Note: the PDK is modified. The flow below ran on ASAP7 with modified .lib files, in which the cells' delays, pin capacitances and power were randomly rescaled. The results are therefore not those of the original ASAP7. The other PDK files (.lef, .gds, wire RC) are unchanged.

### src/rtl/addr_ft_pkg.sv
// Shared constants and helpers for the triple-lane, segment-pipelined adder.
// Provides the lane count, no-injection tag, stage-count calculation and majority voter.
package addr_ft_pkg;

    localparam int N_LANES = 3;
    localparam logic [1:0] INJ_NONE = 2'd3;

    function automatic int nstg(input int width, input int seg);
        return (width + seg - 1) / seg;
    endfunction

    // Bitwise majority of three bits; callers apply it per bit.
    function automatic logic maj3(input logic x, input logic y, input logic z);
        return (x & y) | (x & z) | (y & z);
    endfunction

endpackage

### src/rtl/addr_tmr_seg.sv
// One pipeline stage: three redundant segment adders with fault injection,
// a bitwise voter, and the disagreement (fault) indicator.
module addr_tmr_seg
    import addr_ft_pkg::*;
#(
    parameter int SW    = 4,
    parameter int OFF   = 0,
    parameter int WIDTH = 8,
    parameter int IW    = 4,
    parameter bit LAST  = 1'b0
) (
    input  logic [SW-1:0] a_seg,
    input  logic [SW-1:0] b_seg,
    input  logic          cin,
    input  logic [1:0]    inj_lane,
    input  logic [IW-1:0] inj_bit,
    output logic [SW-1:0] sum_seg,
    output logic          cout,
    output logic          fault
);

    logic [SW:0]   raw_s [N_LANES];
    logic [SW-1:0] lane_s [N_LANES];
    logic          lane_c [N_LANES];

    // Lane adders with the injected flip, then voting and fault detection.
    always_comb begin
        for (int l = 0; l < N_LANES; l++) begin
            raw_s[l]  = (SW+1)'(a_seg) + (SW+1)'(b_seg) + (SW+1)'(cin);
            lane_s[l] = raw_s[l][SW-1:0];
            lane_c[l] = raw_s[l][SW];
            if (inj_lane == 2'(l)) begin
                for (int i = 0; i < SW; i++) begin
                    if (inj_bit == IW'(OFF + i)) begin
                        lane_s[l][i] = ~lane_s[l][i];
                    end else begin
                        lane_s[l][i] = lane_s[l][i];
                    end
                end
                // Carry-out of the final segment is addressed as bit WIDTH.
                if (LAST && (inj_bit == IW'(WIDTH))) begin
                    lane_c[l] = ~lane_c[l];
                end else begin
                    lane_c[l] = lane_c[l];
                end
            end else begin
                lane_c[l] = lane_c[l];
            end
        end

        for (int i = 0; i < SW; i++) begin
            sum_seg[i] = maj3(lane_s[0][i], lane_s[1][i], lane_s[2][i]);
        end
        cout = maj3(lane_c[0], lane_c[1], lane_c[2]);

        fault = 1'b0;
        for (int l = 0; l < N_LANES; l++) begin
            fault = fault | (|(lane_s[l] ^ sum_seg)) | (lane_c[l] ^ cout);
        end
    end

endmodule

### src/rtl/addr_tmr_pipe.sv
// Pipelined fault-resilient adder: one voted segment per stage, all stages
// advance together, plus a saturating count of faulty delivered results.
module addr_tmr_pipe
    import addr_ft_pkg::*;
#(
    parameter int WIDTH = 8,
    parameter int SEG   = 4,
    parameter int CNT_W = 8
) (
    input  logic                       clk,
    input  logic                       rst,
    input  logic                       in_valid,
    output logic                       in_ready,
    input  logic [WIDTH-1:0]           a,
    input  logic [WIDTH-1:0]           b,
    input  logic                       inj_en,
    input  logic [1:0]                 inj_lane,
    input  logic [$clog2(WIDTH+1)-1:0] inj_bit,
    output logic                       out_valid,
    input  logic                       out_ready,
    output logic [WIDTH:0]             sum,
    output logic                       fault_flag,
    input  logic                       clr_cnt,
    output logic [CNT_W-1:0]           fault_cnt
);

    localparam int NSTG = nstg(WIDTH, SEG);
    localparam int IW   = $clog2(WIDTH + 1);
    localparam int NP   = (NSTG > 1) ? (NSTG - 1) : 1;
    localparam logic [CNT_W-1:0] CNT_MAX = {CNT_W{1'b1}};

    // Inter-stage registers; the final stage writes the output registers instead.
    logic             v_q   [NP];
    logic [WIDTH-1:0] a_q   [NP];
    logic [WIDTH-1:0] b_q   [NP];
    logic [WIDTH-1:0] s_q   [NP];
    logic             c_q   [NP];
    logic             f_q   [NP];
    logic [1:0]       l_q   [NP];
    logic [IW-1:0]    bit_q [NP];

    logic             out_valid_q;
    logic [WIDTH:0]   sum_q;
    logic             fault_q;
    logic [CNT_W-1:0] cnt_q, cnt_d;
    logic             adv_s;

    assign adv_s      = !out_valid_q || out_ready;
    assign in_ready   = adv_s;
    assign out_valid  = out_valid_q;
    assign sum        = sum_q;
    assign fault_flag = fault_q;
    assign fault_cnt  = cnt_q;

    for (genvar k = 0; k < NSTG; k++) begin : g_stg
        localparam int LO = k * SEG;
        localparam int HI = ((LO + SEG) > WIDTH) ? (WIDTH - 1) : (LO + SEG - 1);
        localparam int SW = HI - LO + 1;

        logic [SW-1:0]    a_seg_s, b_seg_s, seg_sum_s;
        logic [WIDTH-1:0] st_s_s, nx_s_s;
        logic             st_c_s, st_f_s, st_v_s, seg_c_s, seg_f_s;
        logic [1:0]       st_l_s;
        logic [IW-1:0]    st_b_s;

        if (k == 0) begin : g_src
            assign a_seg_s = a[HI:LO];
            assign b_seg_s = b[HI:LO];
            assign st_s_s  = {WIDTH{1'b0}};
            assign st_c_s  = 1'b0;
            assign st_f_s  = 1'b0;
            assign st_v_s  = in_valid;
            // The tag is only meaningful when inj_en accompanies an accept.
            assign st_l_s  = inj_en ? inj_lane : INJ_NONE;
            assign st_b_s  = inj_bit;
        end else begin : g_src
            assign a_seg_s = a_q[k-1][HI:LO];
            assign b_seg_s = b_q[k-1][HI:LO];
            assign st_s_s  = s_q[k-1];
            assign st_c_s  = c_q[k-1];
            assign st_f_s  = f_q[k-1];
            assign st_v_s  = v_q[k-1];
            assign st_l_s  = l_q[k-1];
            assign st_b_s  = bit_q[k-1];
        end

        addr_tmr_seg #(
            .SW   (SW),
            .OFF  (LO),
            .WIDTH(WIDTH),
            .IW   (IW),
            .LAST (k == NSTG - 1)
        ) u_seg (
            .a_seg   (a_seg_s),
            .b_seg   (b_seg_s),
            .cin     (st_c_s),
            .inj_lane(st_l_s),
            .inj_bit (st_b_s),
            .sum_seg (seg_sum_s),
            .cout    (seg_c_s),
            .fault   (seg_f_s)
        );

        // Merge this stage's voted segment into the partial sum.
        always_comb begin
            nx_s_s        = st_s_s;
            nx_s_s[HI:LO] = seg_sum_s;
        end

        if (k < NSTG - 1) begin : g_pipe
            logic [WIDTH-1:0] fa_s, fb_s;

            if (k == 0) begin : g_fwd
                assign fa_s = a;
                assign fb_s = b;
            end else begin : g_fwd
                assign fa_s = a_q[k-1];
                assign fb_s = b_q[k-1];
            end

            // Stage register: operands travel along for the later segments.
            always_ff @(posedge clk) begin
                if (rst) begin
                    v_q[k]   <= 1'b0;
                    a_q[k]   <= {WIDTH{1'b0}};
                    b_q[k]   <= {WIDTH{1'b0}};
                    s_q[k]   <= {WIDTH{1'b0}};
                    c_q[k]   <= 1'b0;
                    f_q[k]   <= 1'b0;
                    l_q[k]   <= INJ_NONE;
                    bit_q[k] <= {IW{1'b0}};
                end else if (adv_s) begin
                    v_q[k]   <= st_v_s;
                    a_q[k]   <= fa_s;
                    b_q[k]   <= fb_s;
                    s_q[k]   <= nx_s_s;
                    c_q[k]   <= seg_c_s;
                    f_q[k]   <= st_f_s | seg_f_s;
                    l_q[k]   <= st_l_s;
                    bit_q[k] <= st_b_s;
                end
            end
        end else begin : g_out
            // Output register; holds while the consumer stalls.
            always_ff @(posedge clk) begin
                if (rst) begin
                    out_valid_q <= 1'b0;
                    sum_q       <= {(WIDTH+1){1'b0}};
                    fault_q     <= 1'b0;
                end else if (adv_s) begin
                    out_valid_q <= st_v_s;
                    sum_q       <= {seg_c_s, nx_s_s};
                    fault_q     <= st_f_s | seg_f_s;
                end
            end
        end
    end

    // Counter next state: clear wins over increment, increment saturates.
    always_comb begin
        if (clr_cnt) begin
            cnt_d = {CNT_W{1'b0}};
        end else if (out_valid_q && out_ready && fault_q && (cnt_q != CNT_MAX)) begin
            cnt_d = cnt_q + CNT_W'(1);
        end else begin
            cnt_d = cnt_q;
        end
    end

    // Fault counter register.
    always_ff @(posedge clk) begin
        if (rst) begin
            cnt_q <= {CNT_W{1'b0}};
        end else begin
            cnt_q <= cnt_d;
        end
    end

endmodule

### config.mk
export PLATFORM = asap7
export DESIGN_NAME = addr_tmr_pipe
export DESIGN_NICKNAME = d
export VERILOG_FILES = /design/src/rtl/addr_ft_pkg.sv /design/src/rtl/addr_tmr_seg.sv /design/src/rtl/addr_tmr_pipe.sv
export SDC_FILE = /design/constraint.sdc
export NUM_CORES = 1
export LEC_CHECK = 0
export ABC_CLOCK_PERIOD_IN_PS = 505
export BUFFER_PORTS_ARGS = -buffer_cell BUFx2_ASAP7_75t_R
export CORE_MARGIN = 1
export CORE_UTILIZATION = 44
export CORNER = WC
export DETAILED_ROUTE_END_ITERATION = 10
export PLACE_DENSITY_LB_ADDON = 0.2
export SLEW_MARGIN = 40
export SYNTH_ARGS = -nofsm -noshare
export SYNTH_HDL_FRONTEND = slang
export SYNTH_SLANG_ARGS = --single-unit
export WC_NLDM_LIB_FILES = /design/modified/asap7sc7p5t_AO_RVT_SS_nldm_211120.lib /design/modified/asap7sc7p5t_INVBUF_RVT_SS_nldm_220122.lib /design/modified/asap7sc7p5t_OA_RVT_SS_nldm_211120.lib /design/modified/asap7sc7p5t_SIMPLE_RVT_SS_nldm_211120.lib /design/modified/asap7sc7p5t_SEQ_RVT_SS_nldm_220123.lib
### constraint.sdc
# times in ps, capacitances in fF
create_clock -name clk -period 505 [get_ports clk]
set_input_delay 101 -clock clk [delete_from_list [all_inputs] [get_ports clk]]
set_output_delay 101 -clock clk [all_outputs]
set_load 5 [all_outputs]
### asap7_excerpts/config.mk
# From asap7/config.mk (excerpt)
# A value set with ?= is a default, which the design's own settings replace.
export DONT_USE_CELLS          = *x1p*_ASAP7* *xp*_ASAP7*
export DONT_USE_CELLS          += SDF* ICG*
export IO_PLACER_H             ?= M4
export IO_PLACER_V             ?= M5
export MIN_ROUTING_LAYER       ?= M2
export MIN_CLK_ROUTING_LAYER   ?= M4
export MAX_ROUTING_LAYER       ?= M7
### asap7_excerpts/tech.lef
# From asap7/lef/asap7_tech_1x_201209.lef (excerpt)
LAYER M2
  TYPE ROUTING ;
  DIRECTION HORIZONTAL ;
  WIDTH 0.018 ;
  PITCH 0.045 0.036 ;
END M2
LAYER M3
  TYPE ROUTING ;
  DIRECTION VERTICAL ;
  PITCH 0.036 ;
  WIDTH 0.018 ;
END M3
LAYER M4
  TYPE ROUTING ;
  DIRECTION HORIZONTAL ;
  PITCH 0.048 ;
  WIDTH 0.024 ;
END M4
LAYER M5
  TYPE ROUTING ;
  DIRECTION VERTICAL ;
  PITCH 0.048 ;
  WIDTH 0.024 ;
END M5
LAYER M6
  TYPE ROUTING ;
  DIRECTION HORIZONTAL ;
  PITCH 0.064 ;
  WIDTH 0.032 ;
END M6
LAYER M7
  TYPE ROUTING ;
  DIRECTION VERTICAL ;
  PITCH 0.064 ;
  WIDTH 0.032 ;
  TYPE ROUTING ;
  DIRECTION VERTICAL ;
END M7
# From asap7/lef/asap7sc7p5t_28_R_1x_220121a.lef (excerpt)
SITE asap7sc7p5t
  CLASS CORE ;
  SIZE 0.054 BY 0.270 ;
END asap7sc7p5t
### asap7_excerpts/setRC.tcl
# From asap7/setRC.tcl (excerpt)
# kohm/um and fF/um, for estimates until the routed wires are extracted.
set_layer_rc -layer M2 -resistance 4.62311E-02 -capacitance 1.84542E-01
set_layer_rc -layer M3 -resistance 3.63251E-02 -capacitance 1.53955E-01
set_layer_rc -layer M4 -resistance 2.03083E-02 -capacitance 1.89434E-01
set_layer_rc -layer M5 -resistance 1.93005E-02 -capacitance 1.71593E-01
set_layer_rc -layer M6 -resistance 1.18619E-02 -capacitance 1.76146E-01
set_layer_rc -layer M7 -resistance 1.25311E-02 -capacitance 1.47030E-01
set_wire_rc -signal -resistance 3.23151E-02 -capacitance 1.73323E-01
set_wire_rc -clock -resistance 5.13971E-02 -capacitance 1.44549E-01
### asap7_excerpts/modified/cells.lib
/* modified .lib: these are not the original PDK's values */
/* Excerpt of the modified library that the flow read. Cells: for some kinds of gate, the type with
   the most total area after synthesis of the first run. It also covers part of the worst setup path
   after synthesis of the first run. Some of that path's arcs have their delay table, with only the
   index points near the path's slews and loads. Where several tables fit an arc's edges, the
   slowest sets its delay; tables that set no delay on this path are left out. The other tables are
   samples, cut to their first index points. Units and nominal conditions, the same in each file,
   are given once. Everything else is left out. */
/* /design/modified/asap7sc7p5t_AO_RVT_SS_nldm_211120.lib (modified) */
library (asap7sc7p5t_AO_RVT_SS_nldm_211120) {
  delay_model : table_lookup;
  capacitive_load_unit (1,ff);
  leakage_power_unit : "1pW";
  time_unit : "1ps";
  voltage_unit : "1V";
  nom_voltage : 0.63;
  lu_table_template (delay_template_7x7_x1) {
    variable_1 : input_net_transition;
    variable_2 : total_output_net_capacitance;
  }
  cell (AO21x1_ASAP7_75t_R) {
    area : 0.08748;
    leakage_power () {
      value : 1994.46;
    }
    pin (Y) {
      direction : output;
      function : "(A1 * A2) + (B)";
      timing () {
        related_pin : "A1";
        timing_sense : positive_unate;
        timing_type : combinational;
        cell_rise (delay_template_7x7_x1) {
          index_1 ("5, 10, 20");
          index_2 ("0.72, 1.44");
          values ( \
            "20.1149, 24.3952", \
            "21.1443, 25.4271", \
            "23.1352, 27.3901" \
          );
        }
      }
    }
    pin (A1) {
      direction : input;
      capacitance : 0.478491;
      rise_capacitance : 0.478491;
      fall_capacitance : 0.471566;
    }
    pin (A2) {
      direction : input;
      capacitance : 0.491274;
      rise_capacitance : 0.491053;
      fall_capacitance : 0.491274;
    }
    pin (B) {
      direction : input;
      capacitance : 0.492101;
      rise_capacitance : 0.488567;
      fall_capacitance : 0.492101;
    }
  }
}
/* /design/modified/asap7sc7p5t_INVBUF_RVT_SS_nldm_220122.lib (modified) */
library (asap7sc7p5t_INVBUF_RVT_SS_nldm_211120) {
  lu_table_template (delay_template_7x7_x1) {
    variable_1 : input_net_transition;
    variable_2 : total_output_net_capacitance;
  }
  power_lut_template (power_template_7x7_x1) {
    variable_1 : input_transition_time;
    variable_2 : total_output_net_capacitance;
  }
  cell (BUFx2_ASAP7_75t_R) {
    area : 0.0729;
    leakage_power () {
      value : 3243.75;
    }
    pin (Y) {
      direction : output;
      function : "A";
      timing () {
        related_pin : "A";
        timing_sense : positive_unate;
        timing_type : combinational;
        cell_rise (delay_template_7x7_x1) {
          index_1 ("10, 20");
          index_2 ("1.44, 2.88, 5.76");
          values ( \
            "29.9868, 36.0532, 46.953", \
            "34.0826, 40.0943, 51.1175" \
          );
        }
      }
      internal_power () {
        related_pin : "A";
        rise_power (power_template_7x7_x1) {
          index_1 ("5, 10, 20");
          index_2 ("1.44, 2.88, 5.76");
          values ( \
            "0.136934, 0.143171, 0.148052", \
            "0.135041, 0.141069, 0.146002", \
            "0.130876, 0.135984, 0.141192" \
          );
        }
      }
    }
    pin (A) {
      direction : input;
      capacitance : 0.491305;
      rise_capacitance : 0.491305;
      fall_capacitance : 0.491184;
    }
  }
  cell (INVx1_ASAP7_75t_R) {
    area : 0.04374;
    leakage_power () {
      value : 947.592;
    }
    pin (Y) {
      direction : output;
      function : "!A";
      timing () {
        related_pin : "A";
        timing_sense : negative_unate;
        timing_type : combinational;
        cell_rise (delay_template_7x7_x1) {
          index_1 ("20, 40, 80");
          index_2 ("1.44, 2.88, 5.76");
          values ( \
            "19.4279, 28.4361, 46.2723", \
            "26.0214, 35.7986, 53.6864", \
            "34.9215, 48.4263, 68.4223" \
          );
        }
      }
    }
    pin (A) {
      direction : input;
      capacitance : 0.486163;
      rise_capacitance : 0.486163;
      fall_capacitance : 0.485614;
    }
  }
}
/* /design/modified/asap7sc7p5t_OA_RVT_SS_nldm_211120.lib (modified) */
library (asap7sc7p5t_OA_RVT_SS_nldm_211120) {
  lu_table_template (delay_template_7x7_x1) {
    variable_1 : input_net_transition;
    variable_2 : total_output_net_capacitance;
  }
  power_lut_template (power_template_7x7_x1) {
    variable_1 : input_transition_time;
    variable_2 : total_output_net_capacitance;
  }
  cell (OA211x2_ASAP7_75t_R) {
    area : 0.11664;
    leakage_power () {
      value : 4354.76;
    }
    pin (Y) {
      direction : output;
      function : "(A1 * B * C) + (A2 * B * C)";
      timing () {
        related_pin : "B";
        timing_sense : positive_unate;
        timing_type : combinational;
        when : "(A1 * !A2 * C)";
        cell_rise (delay_template_7x7_x1) {
          index_1 ("10, 20, 40");
          index_2 ("1.44, 2.88");
          values ( \
            "42.272, 49.1205", \
            "45.0466, 51.8882", \
            "50.4891, 57.3096" \
          );
        }
      }
      internal_power () {
        related_pin : "C";
        when : "(!A1 * A2 * B)";
        rise_power (power_template_7x7_x1) {
          index_1 ("5, 10, 20");
          index_2 ("1.44, 2.88");
          values ( \
            "0.243705, 0.250091", \
            "0.242559, 0.248964", \
            "0.240541, 0.247455" \
          );
        }
      }
    }
    pin (A1) {
      direction : input;
      capacitance : 0.461568;
      rise_capacitance : 0.459055;
      fall_capacitance : 0.461568;
    }
    pin (A2) {
      direction : input;
      capacitance : 0.491031;
      rise_capacitance : 0.491031;
      fall_capacitance : 0.490572;
    }
    pin (B) {
      direction : input;
      capacitance : 0.372241;
      rise_capacitance : 0.372241;
      fall_capacitance : 0.367134;
    }
    pin (C) {
      direction : input;
      capacitance : 0.382659;
      rise_capacitance : 0.382659;
      fall_capacitance : 0.375634;
    }
  }
}
/* /design/modified/asap7sc7p5t_SIMPLE_RVT_SS_nldm_211120.lib (modified) */
library (asap7sc7p5t_SIMPLE_RVT_SS_nldm_211120) {
  lu_table_template (delay_template_7x7_x1) {
    variable_1 : input_net_transition;
    variable_2 : total_output_net_capacitance;
  }
  cell (AND3x1_ASAP7_75t_R) {
    area : 0.08748;
    leakage_power () {
      value : 2126;
    }
    pin (Y) {
      direction : output;
      function : "(A * B * C)";
      timing () {
        related_pin : "A";
        timing_sense : positive_unate;
        timing_type : combinational;
        cell_rise (delay_template_7x7_x1) {
          index_1 ("5, 10, 20");
          index_2 ("0.72, 1.44");
          values ( \
            "44.0137, 52.0204", \
            "45.6751, 53.6346", \
            "49.4833, 57.4663" \
          );
        }
      }
    }
    pin (A) {
      direction : input;
      capacitance : 0.433448;
      rise_capacitance : 0.432166;
      fall_capacitance : 0.433448;
    }
    pin (B) {
      direction : input;
      capacitance : 0.403795;
      rise_capacitance : 0.403795;
      fall_capacitance : 0.396567;
    }
    pin (C) {
      direction : input;
      capacitance : 0.403171;
      rise_capacitance : 0.403171;
      fall_capacitance : 0.394547;
    }
  }
  cell (FAx1_ASAP7_75t_R) {
    area : 0.20412;
    leakage_power () {
      value : 3218.96;
    }
    pin (CON) {
      direction : output;
      function : "(!A * !B) + (!A * !CI) + (!B * !CI)";
      timing () {
        related_pin : "CI";
        timing_sense : negative_unate;
        timing_type : combinational;
        when : "(A * !B)";
        cell_fall (delay_template_7x7_x1) {
          index_1 ("40, 80");
          index_2 ("1.44, 2.88, 5.76");
          values ( \
            "58.1529, 77.308, 116.511", \
            "76.7, 98.9062, 137.683" \
          );
        }
      }
    }
    pin (SN) {
      direction : output;
      function : "(A * B * !CI) + (A * !B * CI) + (!A * B * CI) + (!A * !B * !CI)";
    }
    pin (A) {
      direction : input;
      capacitance : 1.81593;
      rise_capacitance : 1.81593;
      fall_capacitance : 1.81237;
    }
    pin (B) {
      direction : input;
      capacitance : 1.98695;
      rise_capacitance : 1.98585;
      fall_capacitance : 1.98695;
    }
    pin (CI) {
      direction : input;
      capacitance : 1.50779;
      rise_capacitance : 1.50282;
      fall_capacitance : 1.50779;
    }
  }
  cell (NAND2x1_ASAP7_75t_R) {
    area : 0.08748;
    leakage_power () {
      value : 2366.17;
    }
    pin (Y) {
      direction : output;
      function : "(!A) + (!B)";
      timing () {
        related_pin : "B";
        timing_sense : negative_unate;
        timing_type : combinational;
        cell_rise (delay_template_7x7_x1) {
          index_1 ("20, 40, 80");
          index_2 ("0.72, 1.44");
          values ( \
            "22.6369, 28.7924", \
            "29.8061, 37.9101", \
            "39.6973, 50.7127" \
          );
        }
      }
    }
    pin (A) {
      direction : input;
      capacitance : 0.878654;
      rise_capacitance : 0.878654;
      fall_capacitance : 0.847799;
    }
    pin (B) {
      direction : input;
      capacitance : 0.878222;
      rise_capacitance : 0.878134;
      fall_capacitance : 0.878222;
    }
  }
  cell (NOR2x1_ASAP7_75t_R) {
    area : 0.08748;
    leakage_power () {
      value : 2705.06;
    }
    pin (Y) {
      direction : output;
      function : "(!A * !B)";
      timing () {
        related_pin : "A";
        timing_sense : negative_unate;
        timing_type : combinational;
        cell_rise (delay_template_7x7_x1) {
          index_1 ("5, 10");
          index_2 ("0.72, 1.44, 2.88");
          values ( \
            "18.8253, 25.103, 37.5212", \
            "21.0287, 27.3529, 39.8222" \
          );
        }
      }
    }
    pin (A) {
      direction : input;
      capacitance : 0.752164;
      rise_capacitance : 0.730474;
      fall_capacitance : 0.752164;
    }
    pin (B) {
      direction : input;
      capacitance : 0.764523;
      rise_capacitance : 0.764523;
      fall_capacitance : 0.763145;
    }
  }
  cell (OR2x2_ASAP7_75t_R) {
    area : 0.08748;
    leakage_power () {
      value : 3562.23;
    }
    pin (Y) {
      direction : output;
      function : "(A) + (B)";
      timing () {
        related_pin : "A";
        timing_sense : positive_unate;
        timing_type : combinational;
        cell_rise (delay_template_7x7_x1) {
          index_1 ("5, 10");
          index_2 ("1.44, 2.88");
          values ( \
            "33.661, 40.5079", \
            "36.0909, 42.9313" \
          );
        }
      }
    }
    pin (A) {
      direction : input;
      capacitance : 0.458843;
      rise_capacitance : 0.450704;
      fall_capacitance : 0.458843;
    }
    pin (B) {
      direction : input;
      capacitance : 0.472216;
      rise_capacitance : 0.472216;
      fall_capacitance : 0.471241;
    }
  }
  cell (XNOR2x2_ASAP7_75t_R) {
    area : 0.16038;
    leakage_power () {
      value : 7609.51;
    }
    pin (Y) {
      direction : output;
      function : "(A * B) + (!A * !B)";
      timing () {
        related_pin : "A";
        timing_sense : positive_unate;
        timing_type : combinational;
        when : "B";
        cell_rise (delay_template_7x7_x1) {
          index_1 ("5, 10");
          index_2 ("1.44, 2.88, 5.76");
          values ( \
            "41.8937, 49.6252, 62.9838", \
            "43.6323, 51.3665, 64.7265" \
          );
        }
      }
    }
    pin (A) {
      direction : input;
      capacitance : 0.84806;
      rise_capacitance : 0.847294;
      fall_capacitance : 0.84806;
    }
    pin (B) {
      direction : input;
      capacitance : 0.807264;
      rise_capacitance : 0.807264;
      fall_capacitance : 0.727229;
    }
  }
}
/* /design/modified/asap7sc7p5t_SEQ_RVT_SS_nldm_220123.lib (modified) */
library (asap7sc7p5t_SEQ_RVT_SS_nldm_220123) {
  lu_table_template (delay_template_7x7) {
    variable_1 : input_net_transition;
    variable_2 : total_output_net_capacitance;
  }
  power_lut_template (passive_power_template_7x1) {
    variable_1 : input_transition_time;
  }
  cell (DFFHQNx1_ASAP7_75t_R) {
    area : 0.2916;
    leakage_power () {
      value : 3903.82;
    }
    pin (QN) {
      direction : output;
      function : "IQN";
      timing () {
        related_pin : "CLK";
        timing_sense : non_unate;
        timing_type : rising_edge;
        cell_fall (delay_template_7x7) {
          index_1 ("5, 10, 20");
          index_2 ("0.72, 1.44, 2.88");
          values ( \
            "94.4523, 105.835, 123.751", \
            "96.936, 108.312, 126.247", \
            "101.894, 113.27, 131.192" \
          );
        }
      }
    }
    pin (CLK) {
      direction : input;
      capacitance : 0.397508;
      rise_capacitance : 0.397445;
      fall_capacitance : 0.397508;
      internal_power () {
        when : "(!D * !QN)";
        fall_power (passive_power_template_7x1) {
          index_1 ("5, 10, 20");
          values ( \
            "0.67244, 0.669307, 0.663202" \
          );
        }
      }
    }
    pin (D) {
      direction : input;
      capacitance : 0.467006;
      rise_capacitance : 0.467006;
      fall_capacitance : 0.461605;
    }
    ff (IQN,IQNN) {
      clocked_on : "CLK";
      next_state : "!D";
    }
  }
}
# results with the modified .lib
=== The excerpt's cells in the synthesized netlist of the first run ===
{| class="wikitable"
|+ Cells by type
! library cell !! number !! area of all instances (um2)
|-
| DFFHQNx1 || 40 || 11.664
|-
| OA211x2 || 26 || 3.033
|-
| BUFx2 || 35 || 2.552
|-
| NAND2x1 || 25 || 2.187
|-
| INVx1 || 35 || 1.531
|-
| FAx1 || 5 || 1.021
|-
| NOR2x1 || 9 || 0.787
|-
| XNOR2x2 || 4 || 0.642
|-
| AO21x1 || 6 || 0.525
|-
| OR2x2 || 6 || 0.525
|-
| AND3x1 || 5 || 0.437
|-
| types not in the excerpt (14) || 39 || 4.301
|-
| total || 235 || 29.204
|}

=== Worst setup path after synthesis of the first run, arc by arc ===
Ideal clock, no wire load.

* Kind: reg2reg
* Launch clock arrival: 0.0 ps

{| class="wikitable"
|+ Arc by arc
! library cell !! timing arc !! transitions !! slew at the input (ps) !! fanout !! load capacitance (fF) !! cell delay (ps)
|-
| DFFHQNx1 || CLK -> QN || rise -> fall || 0.0 || 1 || 0.49 || 88.3
|-
| INVx1 || A -> Y || fall -> rise || 37.7 || 2 || 2.44 || 32.0
|-
| FAx1 || B -> CON || rise -> fall || 41.9 || 2 || 1.44 || 62.5
|-
| INVx1 || A -> Y || fall -> rise || 74.8 || 1 || 1.50 || 34.3
|-
| FAx1 || CI -> CON || rise -> fall || 41.2 || 2 || 1.79 || 63.4
|-
| MAJx2 || C -> Y || fall -> fall || 84.9 || 1 || 0.95 || 89.0
|-
| MAJx2 || C -> Y || fall -> fall || 28.5 || 1 || 0.88 || 69.5
|-
| NAND2x1 || B -> Y || fall -> rise || 27.1 || 1 || 0.37 || 21.9
|-
| OA211x2 || B -> Y || rise -> rise || 29.9 || 1 || 0.49 || 43.3
|-
| BUFx2 || A -> Y || rise -> rise || 18.6 || 1 || 0.47 || 29.4
|}

* Arrival: 533.6 ps
* Data required time: 466.9 ps
* Setup slack: -66.7 ps

# results with the modified .lib
==> impl_metrics.xml, run 1 <==
<?xml version="1.0" encoding="UTF-8"?>
<metrics>
  <group name="status">
    <metric name="outcome" unit="">finished with violations</metric>
    <metric name="failed_checks" unit="">negative setup slack</metric>
  </group>
  <group name="critical_path">
    <metric name="critPathCaptureType" unit="">flop</metric>
    <metric name="buf_inv_on_cp" unit="">2</metric>
    <metric name="timing.critical_path.from_type" unit="">flop</metric>
    <metric name="critical_path.cell_chain" unit="">INVx2 &gt; FAx1 &gt; INVx1 &gt; FAx1 &gt; MAJx2 &gt; MAJx2 &gt; NAND2x1 &gt; OA211x2</metric>
    <metric name="criticalPathCategory" unit="">reg -&gt; reg</metric>
    <metric name="worstPathRequired" unit="ps">571</metric>
    <metric name="slowest_cell_on_crit_path" unit="">DFFHQNx1</metric>
    <metric name="cp_max_fo" unit="">2</metric>
    <metric name="cp.arrival" unit="ps">609</metric>
    <metric name="maximum_single_stage_delay_on_the_critical_path" unit="ps">120</metric>
    <metric name="cp_top_family" unit="">adder cells</metric>
  </group>
  <group name="synth">
    <metric name="synth-warning-count" unit="">2</metric>
    <metric name="yosysTopAreaCellShare" unit="%">39.9</metric>
    <metric name="mappedNetlistNets" unit="">268</metric>
    <metric name="synth_top_area_cell" unit="">DFFHQNx1</metric>
    <metric name="synth-seq-cells" unit="">40</metric>
    <metric name="synthesis.area" unit="um2">29.2</metric>
    <metric name="synth.area.top_cells" unit="">DFFHQNx1 40%, OA211x2 10%, BUFx2 8.7%</metric>
    <metric name="syn_inst" unit="">235</metric>
    <metric name="synthesis.area_per_instance" unit="um2">0.124</metric>
    <metric name="synth.lib_cells_used.distinct" unit="">25</metric>
    <metric name="synth_sequential_area_ratio" unit="%">39.9</metric>
  </group>
  <group name="routing">
    <metric name="drt-total-wl" unit="um">461</metric>
    <metric name="drt-wirelength-per-cell" unit="um">1.44</metric>
    <metric name="drt-initial-drc-count" unit="">33</metric>
    <metric name="detailroute.via_count" unit="">1882</metric>
    <metric name="antenna_violating_nets_remaining" unit="">0</metric>
    <metric name="drt_pre_antenna_iters" unit="">2</metric>
    <metric name="vias_per_cell" unit="">5.86</metric>
    <metric name="drc" unit="">0</metric>
  </group>
  <group name="finish">
    <metric name="antennaDiodeCount" unit="">0</metric>
    <metric name="final_cell_area" unit="um2">33.3</metric>
    <metric name="layout.cells.most_common" unit="">BUFx2</metric>
    <metric name="nFillCells" unit="">359</metric>
    <metric name="multiInputGateArea" unit="um2">13.3</metric>
    <metric name="layout.area.seq" unit="um2">11.7</metric>
    <metric name="synthesis_to_layout_area_growth" unit="%">13.9</metric>
    <metric name="most-common-layout-cells" unit="">52 x BUFx2, 40 x DFFHQNx1, 32 x INVx1</metric>
    <metric name="nets" unit="">298</metric>
    <metric name="fraction_of_final_layout_cells_sized_beyond_drive_strength_1" unit="%">46.4</metric>
  </group>
  <group name="timing">
    <metric name="layout_setup_ws" unit="ps">-38.6</metric>
    <metric name="clock-skew-final" unit="ps">6.94</metric>
    <metric name="rsz0062_at_grt" unit="">true</metric>
    <metric name="relSlewSlack" unit="%">62.7</metric>
    <metric name="timing.final.hold_violations" unit="">0</metric>
    <metric name="report.final.setup_viol" unit="">2</metric>
    <metric name="final_period_minus_worst_setup_slack" unit="ps">544</metric>
    <metric name="timing_max_transition_violations_final" unit="">0</metric>
    <metric name="final_min_period_over_clock_period" unit="%">108</metric>
    <metric name="fmax" unit="GHz">1.84</metric>
    <metric name="worstMarginPinSlew" unit="ps">119</metric>
  </group>
  <group name="grt">
    <metric name="grt_overflow_total" unit="">0</metric>
    <metric name="grt_pass1_vias" unit="">1906</metric>
    <metric name="grt_pass1_wl" unit="um">788</metric>
    <metric name="grt_util_all_layers" unit="%">5.99</metric>
    <metric name="grt_start_max_net_pins" unit="">22</metric>
  </group>
  <group name="cts">
    <metric name="cts_buffer_depth" unit="">2</metric>
    <metric name="clkTransAtPathRegs" unit="ps">53</metric>
    <metric name="clk_latency" unit="ps">84</metric>
    <metric name="cts_hold_buf" unit="">0</metric>
    <metric name="cts_inserted_buffers" unit="">5</metric>
    <metric name="cts.htree.levels" unit="">2</metric>
    <metric name="numClockSinks" unit="">40</metric>
    <metric name="cts_tree" unit="">done</metric>
    <metric name="clockRootBuffer" unit="">BUFx2</metric>
  </group>
  <group name="hold_path">
    <metric name="holdCritPathClass" unit="">in -&gt; reg</metric>
  </group>
  <group name="placement">
    <metric name="place.port_buffers" unit="">47</metric>
    <metric name="dp.final_hpwl" unit="um">355</metric>
    <metric name="post_place_instance_area" unit="um2">32.6</metric>
    <metric name="globalplace.congestion" unit="">0.561</metric>
    <metric name="post-place-ws" unit="ps">-42.4</metric>
  </group>
  <group name="run">
    <metric name="maxCapViolations" unit="">0</metric>
  </group>
  <group name="floorplan">
    <metric name="initial_core_util" unit="%">46.0</metric>
    <metric name="fp.coreArea" unit="um2">63.4</metric>
    <metric name="io_pins" unit="">48</metric>
    <metric name="die_area" unit="um2">103</metric>
    <metric name="placementRows" unit="">29</metric>
    <metric name="dieHeight" unit="um">10.1</metric>
    <metric name="floorplan.die.width" unit="um">10.1</metric>
  </group>
  <group name="power">
    <metric name="leakage_power_total" unit="nW">629</metric>
    <metric name="post-layout-total-power" unit="mW">0.184</metric>
    <metric name="power_per_cell_area" unit="mW/mm2">5530</metric>
    <metric name="worst_ir_drop_vdd" unit="V">0.00142</metric>
  </group>
</metrics>
timing repair:
action	in CTS	in global routing
endpoints found under the setup margin	3	4
resized for setup	2	0
pin swaps	1	3
setup buffers	1	1
where the power goes:
group / total (mW) / switching [mW] / internal (mW)
logic: 0.0356 / 0.0144 / 0.0208
registers: 0.121 / 0.00294 / 0.118
clock network: 0.0270 / 0.0190 / 0.00796
total: 0.184 / 0.0363 / 0.147
worst paths after layout:
path / start / endpoint / cells after the start / slack, ps
worst min-delay path: rst / out_valid$_SDFFE_PP0P_ / 2 / 32
worst max-delay path: a_q[0][4]$_SDFFCE_PN0P_ / sum[8]$_SDFFE_PP0P_ / 8 / -39
worst max register to register: a_q[0][4]$_SDFFCE_PN0P_ / sum[8]$_SDFFE_PP0P_ / 8 / -39
worst min register to register: v_q[0]$_DFFE_PP_ / out_valid$_SDFFE_PP0P_ / 1 / 101
stage by stage:
step           std cells  utilization, %  TNS, ps  hold slack [ps]
2_1_floorplan        235               -     -108             96.8
3_3_place_gp         314            51.5    -75.7              101
3_5_place_dp         314            51.5    -97.2              102
4_1_cts              320            52.3    -58.4             31.2
5_1_grt              321            52.4    -99.5             28.2
6_report             321            52.4    -57.8             31.9
final cells by class:
class | instances | share of cell area (%)
inverters | 35 | 4.73
multi-input cells | 122 | 39.9
well taps | 58 | 5.09
clock buffers | 5 | 1.10
flip-flops and latches | 40 | 35.1
repair buffers | 61 | 14.2
registers in the layout (all words and copies together), names as in the netlist:
| signal | cells |
|---|---|
| f_q | 1 |
| l_q | 2 |
| b_q | 4 |
| c_q | 1 |
| s_q | 4 |
| fault_flag | 1 |
| bit_q | 4 |
| sum | 9 |
| fault_cnt | 8 |
| out_valid | 1 |
| v_q | 1 |
| a_q | 4 |
logic make-up after synthesis:
group | after synthesis | synth area share [%]
AO/OA/AOI/OAI | 43 | 16.6
XOR/XNOR | 6 | 3.30
adder cells (fa/ha/maj) | 9 | 5.29
buffers and inverters | 73 | 14.9
flip-flops | 40 | 39.9
AND/OR/NAND/NOR | 64 | 20.0
metal layers:
| metal | track usage (%) | vias to the layer above | routed length [um] |
|---|---|---|---|
| M7 | 0 | - | 0 |
| M6 | 0 | 0 | 0 |
| M5 | 2.87 | 0 | 26 |
| M4 | 3.00 | 28 | 45 |
| M3 | 10.6 | 76 | 201 |
| M2 | 13.2 | 994 | 188 |
| M1 | - | 784 | - |
worst register-to-register path: stages, from the launching register on:
cell      delay [ps]
DFFHQNx1         120
INVx2             25
FAx1              53
INVx1             35
FAx1              61
MAJx2             91
MAJx2             71
NAND2x1           23
OA211x2           44
synthesized netlist by cell type:
cell,number
AND2x2,4
AND3x1,5
AND4x1,3
AO21x1,6
AOI211x1,1
AOI21x1,3
BUFx2,35
BUFx3,3
DFFHQNx1,40
FAx1,5
INVx1,35
MAJx2,4
NAND2x1,25
NOR2x1,9
NOR3x1,1
OA211x2,26
OA21x2,5
OA22x2,1
OAI21x1,1
OR2x2,6
OR3x1,6
OR4x1,2
OR5x1,3
XNOR2x2,4
XOR2x2,2
No activity file was read; power rests on OpenSTA's default activity.
==> inputs of run 2 (changes only) <==
--- a/config.mk
+++ b/config.mk
@@ -5,10 +5,11 @@
 export SDC_FILE = /design/constraint.sdc
 export NUM_CORES = 1
 export LEC_CHECK = 0
+export ABC_AREA = 1
 export ABC_CLOCK_PERIOD_IN_PS = 505
 export BUFFER_PORTS_ARGS = -buffer_cell BUFx2_ASAP7_75t_R
 export CORE_MARGIN = 1
-export CORE_UTILIZATION = 44
+export CORE_UTILIZATION = 50
 export CORNER = WC
 export DETAILED_ROUTE_END_ITERATION = 10
 export PLACE_DENSITY_LB_ADDON = 0.2
# results with the modified .lib
==> run 2 against run 1 <==
Non-clock buffer count down 10. The run now ends clean. Die area is 8.7% lower. Hold slack got worse by 18 ps. Combinational power decreased by 13%.
==> impl_metrics.xml, run 2 <==
<?xml version="1.0" encoding="UTF-8"?>
<metrics>
  <group name="status">
    <metric name="outcome" unit="">complete, no violations</metric>
  </group>
  <group name="finish">
    <metric name="synthesis_to_layout_area_growth" unit="%">18.4</metric>
    <metric name="nets" unit="">317</metric>
    <metric name="fraction_of_final_layout_cells_sized_beyond_drive_strength_1" unit="%">33.3</metric>
    <metric name="final_cell_area" unit="um2">35.0</metric>
    <metric name="layout.area.seq" unit="um2">11.7</metric>
    <metric name="fin_cells" unit="">341</metric>
    <metric name="nFillCells" unit="">321</metric>
    <metric name="fin_util" unit="%">60.9</metric>
    <metric name="largest_reg_flops" unit="">9</metric>
    <metric name="layout.cells.most_common" unit="">INVx1</metric>
    <metric name="multiInputGateArea" unit="um2">13.2</metric>
    <metric name="most-common-layout-cells" unit="">62 x INVx1, 52 x BUFx2, 40 x DFFHQNx1</metric>
    <metric name="antennaDiodeCount" unit="">0</metric>
  </group>
  <group name="cts">
    <metric name="clk_latency" unit="ps">91</metric>
    <metric name="clkTransAtPathRegs" unit="ps">65</metric>
    <metric name="cts_tree" unit="">done</metric>
    <metric name="cts_hold_buf" unit="">0</metric>
    <metric name="clockRootBuffer" unit="">BUFx2</metric>
    <metric name="cts-resized-gates" unit="">0</metric>
    <metric name="post_cts_setup_inserts" unit="">0</metric>
    <metric name="numClockSinks" unit="">40</metric>
    <metric name="cts.htree.levels" unit="">2</metric>
    <metric name="cts_buffer_depth" unit="">2</metric>
    <metric name="cts_inserted_buffers" unit="">5</metric>
  </group>
  <group name="timing">
    <metric name="layout_setup_ws" unit="ps">26.3</metric>
    <metric name="final_period_minus_worst_setup_slack" unit="ps">479</metric>
    <metric name="clock-skew-final" unit="ps">9.02</metric>
    <metric name="timing_max_transition_violations_final" unit="">0</metric>
    <metric name="worstMarginPinSlew" unit="ps">144</metric>
    <metric name="relSlewSlack" unit="%">55.0</metric>
    <metric name="report.final.setup_viol" unit="">0</metric>
    <metric name="timing.final.hold_violations" unit="">0</metric>
    <metric name="final_min_period_over_clock_period" unit="%">94.8</metric>
    <metric name="rsz0062_at_grt" unit="">false</metric>
    <metric name="fmax" unit="GHz">2.09</metric>
  </group>
  <group name="synth">
    <metric name="synth_xor_xnor_area_share" unit="%">1.63</metric>
    <metric name="postSynth.asyncResetShare" unit="%">0</metric>
    <metric name="synth_commonest_cells" unit="">62 x INVx1, 40 x DFFHQNx1, 19 x NAND2x1, 16 x AOI21x1</metric>
    <metric name="synth_compound_gate_area_share" unit="%">26.0</metric>
    <metric name="synth_top_area_cell" unit="">DFFHQNx1</metric>
    <metric name="synth_sequential_area_ratio" unit="%">39.4</metric>
    <metric name="synth.area.top_cells" unit="">DFFHQNx1 39%, INVx1 9.2%, AOI22x1 7.4%</metric>
    <metric name="synthesis.area" unit="um2">29.6</metric>
    <metric name="synth-adder-area-share" unit="%">3.45</metric>
    <metric name="synth_flop_cell" unit="">DFFHQNx1</metric>
    <metric name="synth-warning-count" unit="">2</metric>
    <metric name="synth.lib_cells_used.distinct" unit="">28</metric>
    <metric name="synthesis.area_per_instance" unit="um2">0.128</metric>
    <metric name="synth_comb_area_leader" unit="">compound AO/OA/AOI/OAI gates</metric>
    <metric name="synth-simple-area-share" unit="%">13.6</metric>
    <metric name="syn_inst" unit="">232</metric>
    <metric name="mappedNetlistNets" unit="">265</metric>
    <metric name="synth-seq-cells" unit="">40</metric>
    <metric name="yosysTopAreaCellShare" unit="%">39.4</metric>
    <metric name="synth_most_common_cell" unit="">INVx1</metric>
  </group>
  <group name="placement">
    <metric name="place.port_buffers" unit="">47</metric>
    <metric name="post-place-ws" unit="ps">-28.8</metric>
    <metric name="dp.final_hpwl" unit="um">356</metric>
    <metric name="post_place_instance_area" unit="um2">34.1</metric>
    <metric name="globalplace.congestion" unit="">0.534</metric>
    <metric name="place.detailed.instances" unit="">333</metric>
  </group>
  <group name="critical_path">
    <metric name="maximum_single_stage_delay_on_the_critical_path" unit="ps">157</metric>
    <metric name="cp_max_fo" unit="">3</metric>
    <metric name="criticalPathCategory" unit="">reg -&gt; out</metric>
    <metric name="timing.critical_path.from_type" unit="">flop</metric>
    <metric name="slowest_cell_on_crit_path" unit="">DFFHQNx1</metric>
    <metric name="timing.reg2reg.setup_slack" unit="ps">28</metric>
    <metric name="cp.arrival" unit="ps">378</metric>
    <metric name="worstPathRequired" unit="ps">404</metric>
    <metric name="cp_top_family" unit="">flip-flops</metric>
    <metric name="critPathCaptureType" unit="">output pin</metric>
    <metric name="critical_path.cell_chain" unit="">NOR2x2 &gt; INVx4 &gt; BUFx2</metric>
    <metric name="buf_inv_on_cp" unit="">2</metric>
  </group>
  <group name="grt">
    <metric name="grt_overflow_total" unit="">0</metric>
    <metric name="gr-max-usage-layer" unit="">M2</metric>
    <metric name="grt_start_max_net_pins" unit="">20</metric>
    <metric name="grt_pass1_wl" unit="um">756</metric>
    <metric name="grt_pass1_vias" unit="">1879</metric>
    <metric name="grt_util_all_layers" unit="%">6.10</metric>
    <metric name="grt_util_m4" unit="%">2.95</metric>
    <metric name="global_route.usage.m2" unit="%">12.6</metric>
    <metric name="grt_use_m3" unit="%">11.7</metric>
  </group>
  <group name="routing">
    <metric name="detailroute.via_count" unit="">1886</metric>
    <metric name="drt-initial-drc-count" unit="">18</metric>
    <metric name="drc" unit="">0</metric>
    <metric name="drt-wirelength-per-cell" unit="um">1.29</metric>
    <metric name="vias_per_cell" unit="">5.53</metric>
    <metric name="antenna_violating_nets_remaining" unit="">0</metric>
    <metric name="drt-total-wl" unit="um">441</metric>
    <metric name="drt_pre_antenna_iters" unit="">3</metric>
  </group>
  <group name="floorplan">
    <metric name="io_pins" unit="">48</metric>
    <metric name="placementRows" unit="">28</metric>
    <metric name="die_area" unit="um2">94.0</metric>
    <metric name="dieHeight" unit="um">9.69</metric>
    <metric name="initial_core_util" unit="%">51.4</metric>
    <metric name="fp.coreArea" unit="um2">57.6</metric>
    <metric name="floorplan.die.width" unit="um">9.69</metric>
  </group>
  <group name="power">
    <metric name="worst_ir_drop_vdd" unit="V">0.00159</metric>
    <metric name="power_per_cell_area" unit="mW/mm2">5650</metric>
    <metric name="leakage_power_total" unit="nW">575</metric>
  </group>
  <group name="run">
    <metric name="maxCapViolations" unit="">0</metric>
  </group>
  <group name="hold_path">
    <metric name="holdCritPathClass" unit="">in -&gt; reg</metric>
  </group>
</metrics>
run 2: cell types whose count changed after synthesis, moves of 13 or more:
| cell | previous run | this run |
|---|---|---|
| INVx1 | 35 | 62 |
| INVx2 | 0 | 15 |
| AOI21x1 | 3 | 16 |
| BUFx2 | 35 | 0 |
| AOI22x1 | 0 | 15 |
| OA211x2 | 26 | 0 |
run 2: cells by family after synthesis:
kind of cell	count (synthesis)
fa+ha+maj	5
flops	40
xor+xnor	3
compound gates	58
simple gates	40
buf+inv	86
run 2: cell type report:
class                   instances  share of cell area (%)
multi-input cells             106                    37.8
clock inverters                 1                   0.208
well taps                      56                    4.66
repair buffers                 51                    10.8
inverters                      80                    10.9
flip-flops and latches         40                    33.3
clock buffers                   7                    2.37
run 2: report_power, final:
group	switching [mW]	internal (mW)	leakage, nW
Combinational	0.0159	0.0148	412
Clock	0.0233	0.0232	26.6
Sequential	0.00256	0.117	137
run 2: stage by stage:
stage          hold WS, ps  setup TNS [ps]  power, mW
2_1_floorplan         98.2               0      0.149
3_3_place_gp           103           -24.9      0.156
3_5_place_dp           102           -28.8      0.156
4_1_cts               10.6               0      0.199
5_1_grt               6.06               0      0.203
6_report              13.8               0      0.198
run 2: worst reg2reg max path: stages, from the launching register on:
cell and delay (ps):
DFFHQNx1 130, INVx1 33, FAx1 52, INVx1 43, FAx1 52, INVx1 28
AND3x1 62, NOR2x1 30, OAI21x1 20
run 2: final timing paths:
check	cells after the start	from	end
max	3	out_valid$_SDFFE_PP0P_	in_ready
min	3	in_valid	v_q[0]$_DFFE_PP_
max reg2reg	8	c_q[0]$_DFFE_PP_	sum[8]$_SDFFE_PP0P_
min reg2reg	1	sum[3]$_SDFFE_PP0P_	sum[3]$_SDFFE_PP0P_
run 2: per-layer routing:
metal  part of all wire [%]  routed length, um
M5                      4.3                 19
M6                        0                  0
M3                       45                198
M4                      9.1                 40
M7                        0                  0
M2                       41                182
==> inputs of run 3 (changes only) <==
--- a/config.mk
+++ b/config.mk
@@ -5,7 +5,6 @@
 export SDC_FILE = /design/constraint.sdc
 export NUM_CORES = 1
 export LEC_CHECK = 0
-export ABC_AREA = 1
 export ABC_CLOCK_PERIOD_IN_PS = 505
 export BUFFER_PORTS_ARGS = -buffer_cell BUFx2_ASAP7_75t_R
 export CORE_MARGIN = 1
# results with the modified .lib
==> run 3 against run 2 <==
The run now ends with negative setup slack unresolved. Via count increased by 1.2%. Largest cell class unchanged. Critical path type is now reg -> reg. Combinational power increased by 15%. Critical path depth increased by 5. Flip-flop and latch count unchanged. First-iteration DRC count increased by 78%. Register-to-register slack got worse by 78 ps. Clock power decreased by 12%.
==> impl_metrics.xml, run 3 (same netlist as run 1, synthesis figures left out) <==
<?xml version="1.0" encoding="UTF-8"?>
<metrics>
  <group name="finish">
    <metric name="synthesis_to_layout_area_growth" unit="%">16.4</metric>
    <metric name="layout.cells.most_common" unit="">BUFx2</metric>
    <metric name="antennaDiodeCount" unit="">0</metric>
    <metric name="nets" unit="">302</metric>
    <metric name="fin_cells" unit="">326</metric>
    <metric name="fraction_of_final_layout_cells_sized_beyond_drive_strength_1" unit="%">47.4</metric>
    <metric name="largest_reg_flops" unit="">9</metric>
    <metric name="final_cell_area" unit="um2">34.0</metric>
    <metric name="most-common-layout-cells" unit="">51 x BUFx2, 40 x DFFHQNx1, 33 x INVx1</metric>
  </group>
  <group name="cts">
    <metric name="cts_buffer_depth" unit="">2</metric>
    <metric name="cts.htree.levels" unit="">2</metric>
    <metric name="clk_latency" unit="ps">90</metric>
    <metric name="clockRootBuffer" unit="">BUFx2</metric>
    <metric name="numClockSinks" unit="">40</metric>
    <metric name="clkTransAtPathRegs" unit="ps">62</metric>
    <metric name="cts_inserted_buffers" unit="">5</metric>
    <metric name="cts_tree" unit="">done</metric>
  </group>
  <group name="critical_path">
    <metric name="slowest_cell_on_crit_path" unit="">DFFHQNx1</metric>
    <metric name="worstPathRequired" unit="ps">567</metric>
    <metric name="cp-startpoint" unit="">b_q[0][4]$_SDFFCE_PN0P_</metric>
    <metric name="timing.critical_path.from_type" unit="">flop</metric>
    <metric name="cp_max_fo" unit="">2</metric>
    <metric name="maximum_single_stage_delay_on_the_critical_path" unit="ps">117</metric>
    <metric name="r2r_start" unit="">b_q[0][4]$_SDFFCE_PN0P_</metric>
    <metric name="criticalPathCategory" unit="">reg -&gt; reg</metric>
    <metric name="critPathCaptureType" unit="">flop</metric>
    <metric name="critical_path.cell_chain" unit="">INVx1 &gt; FAx1 &gt; INVx1 &gt; FAx1 &gt; MAJx2 &gt; MAJx2 &gt; NAND2x1 &gt; OA211x2</metric>
    <metric name="cp.arrival" unit="ps">617</metric>
  </group>
  <group name="timing">
    <metric name="fmax" unit="GHz">1.80</metric>
    <metric name="worstMarginPinSlew" unit="ps">141</metric>
    <metric name="rsz0062_at_grt" unit="">true</metric>
    <metric name="final_period_minus_worst_setup_slack" unit="ps">555</metric>
    <metric name="final_min_period_over_clock_period" unit="%">110</metric>
    <metric name="relSlewSlack" unit="%">55.9</metric>
    <metric name="timing_max_transition_violations_final" unit="">0</metric>
    <metric name="layout_setup_ws" unit="ps">-50.1</metric>
    <metric name="timing.final.hold_violations" unit="">0</metric>
    <metric name="clock-skew-final" unit="ps">9.02</metric>
    <metric name="report.final.setup_viol" unit="">2</metric>
  </group>
  <group name="power">
    <metric name="post-layout-total-power" unit="mW">0.198</metric>
    <metric name="leakage_power_total" unit="nW">660</metric>
    <metric name="power_per_cell_area" unit="mW/mm2">5840</metric>
    <metric name="worst_ir_drop_vdd" unit="V">0.00146</metric>
  </group>
  <group name="grt">
    <metric name="grt_pass1_wl" unit="um">787</metric>
    <metric name="grt_util_all_layers" unit="%">6.73</metric>
    <metric name="grt_start_max_net_pins" unit="">21</metric>
    <metric name="grt_overflow_total" unit="">0</metric>
    <metric name="grt_pass1_vias" unit="">1864</metric>
  </group>
  <group name="routing">
    <metric name="vias_per_cell" unit="">5.85</metric>
    <metric name="drt-total-wl" unit="um">473</metric>
    <metric name="drt_pre_antenna_iters" unit="">3</metric>
    <metric name="detailroute.via_count" unit="">1908</metric>
    <metric name="drc" unit="">0</metric>
    <metric name="drt-wirelength-per-cell" unit="um">1.45</metric>
    <metric name="drt-initial-drc-count" unit="">32</metric>
    <metric name="antenna_violating_nets_remaining" unit="">0</metric>
  </group>
  <group name="placement">
    <metric name="place.port_buffers" unit="">47</metric>
    <metric name="post_place_instance_area" unit="um2">32.8</metric>
    <metric name="place.detailed.instances" unit="">314</metric>
    <metric name="dp.final_hpwl" unit="um">365</metric>
    <metric name="globalplace.congestion" unit="">0.510</metric>
  </group>
  <group name="floorplan">
    <metric name="io_pins" unit="">48</metric>
    <metric name="die_area" unit="um2">93.0</metric>
    <metric name="floorplan.die.width" unit="um">9.64</metric>
    <metric name="dieHeight" unit="um">9.64</metric>
    <metric name="placementRows" unit="">28</metric>
    <metric name="fp.coreArea" unit="um2">57.6</metric>
    <metric name="initial_core_util" unit="%">50.7</metric>
  </group>
  <group name="status">
    <metric name="outcome" unit="">finished with violations</metric>
    <metric name="failed_checks" unit="">negative setup slack</metric>
  </group>
  <group name="hold_path">
    <metric name="holdCritPathClass" unit="">in -&gt; reg</metric>
    <metric name="worst_hold_startpoint" unit="">rst</metric>
  </group>
  <group name="run">
    <metric name="maxCapViolations" unit="">0</metric>
  </group>
</metrics>
==> run 3: path summary, 6_finish.rpt <==
check	to	slack, ps	cells after the start
hold / removal	out_valid$_SDFFE_PP0P_	26	2
hold reg to reg	out_valid$_SDFFE_PP0P_	92	1
setup reg to reg	sum[8]$_SDFFE_PP0P_	-50	8
setup / recovery	sum[8]$_SDFFE_PP0P_	-50	8
==> run 3: worst max-delay path: cells and delay by family (launching register included) <==
family                   cells  cell delay, ps
adder cells (fa/ha/maj)      4             279
AO/OA/AOI/OAI                1              44
AND/OR/NAND/NOR              1              23
buffers and inverters        2              64
flip-flops                   1             117
==> run 3: cell type report <==
type	count	area (um2)
multi-input cells	122	13.3
clock inverters	1	0.0729
clock buffers	7	0.714
repair buffers	65	5.07
well taps	56	1.63
flip-flops and latches	40	11.7
fillers	327	23.6
inverters	35	1.59
==> run 3: power breakdown <==
part / internal (mW) / total (mW) / switching (mW)
logic: 0.0210 / 0.0358 / 0.0144
registers: 0.118 / 0.121 / 0.00299
clock network: 0.0192 / 0.0412 / 0.0221
==> run 3: what timing repair did <==
action	in CTS	in global routing
pin swaps	3	2
gates resized for setup	2	3
hold buffers	0	0
setup buffers	1	5
endpoints found under the setup margin	4	5
==> run 3: layer usage <==
metal | wire (um) | vias to the layer above | track usage (%)
M1 | - | 795 | -
M2 | 186 | 999 | 14.0
M3 | 216 | 86 | 12.9
M4 | 40 | 28 | 2.90
M5 | 30 | 0 | 3.22
M6 | 0 | 0 | 0
M7 | 0 | - | 0
==> run 3: stage by stage <==
| step | utilization (%) | setup slack [ps] | hold WS [ps] | setup TNS (ps) |
|---|---|---|---|---|
| after global routing | 59.1 | -73.1 | 19.5 | -143 |
| after global placement | 56.9 | -37.2 | 100 | -73.5 |
| final | 59.1 | -50.1 | 26.2 | -69.2 |
| after detailed placement | 56.9 | -50.2 | 100 | -113 |
| after floorplan | - | -52.7 | 96.8 | -108 |
| after CTS | 58.6 | -52.7 | 23.3 | -128 |
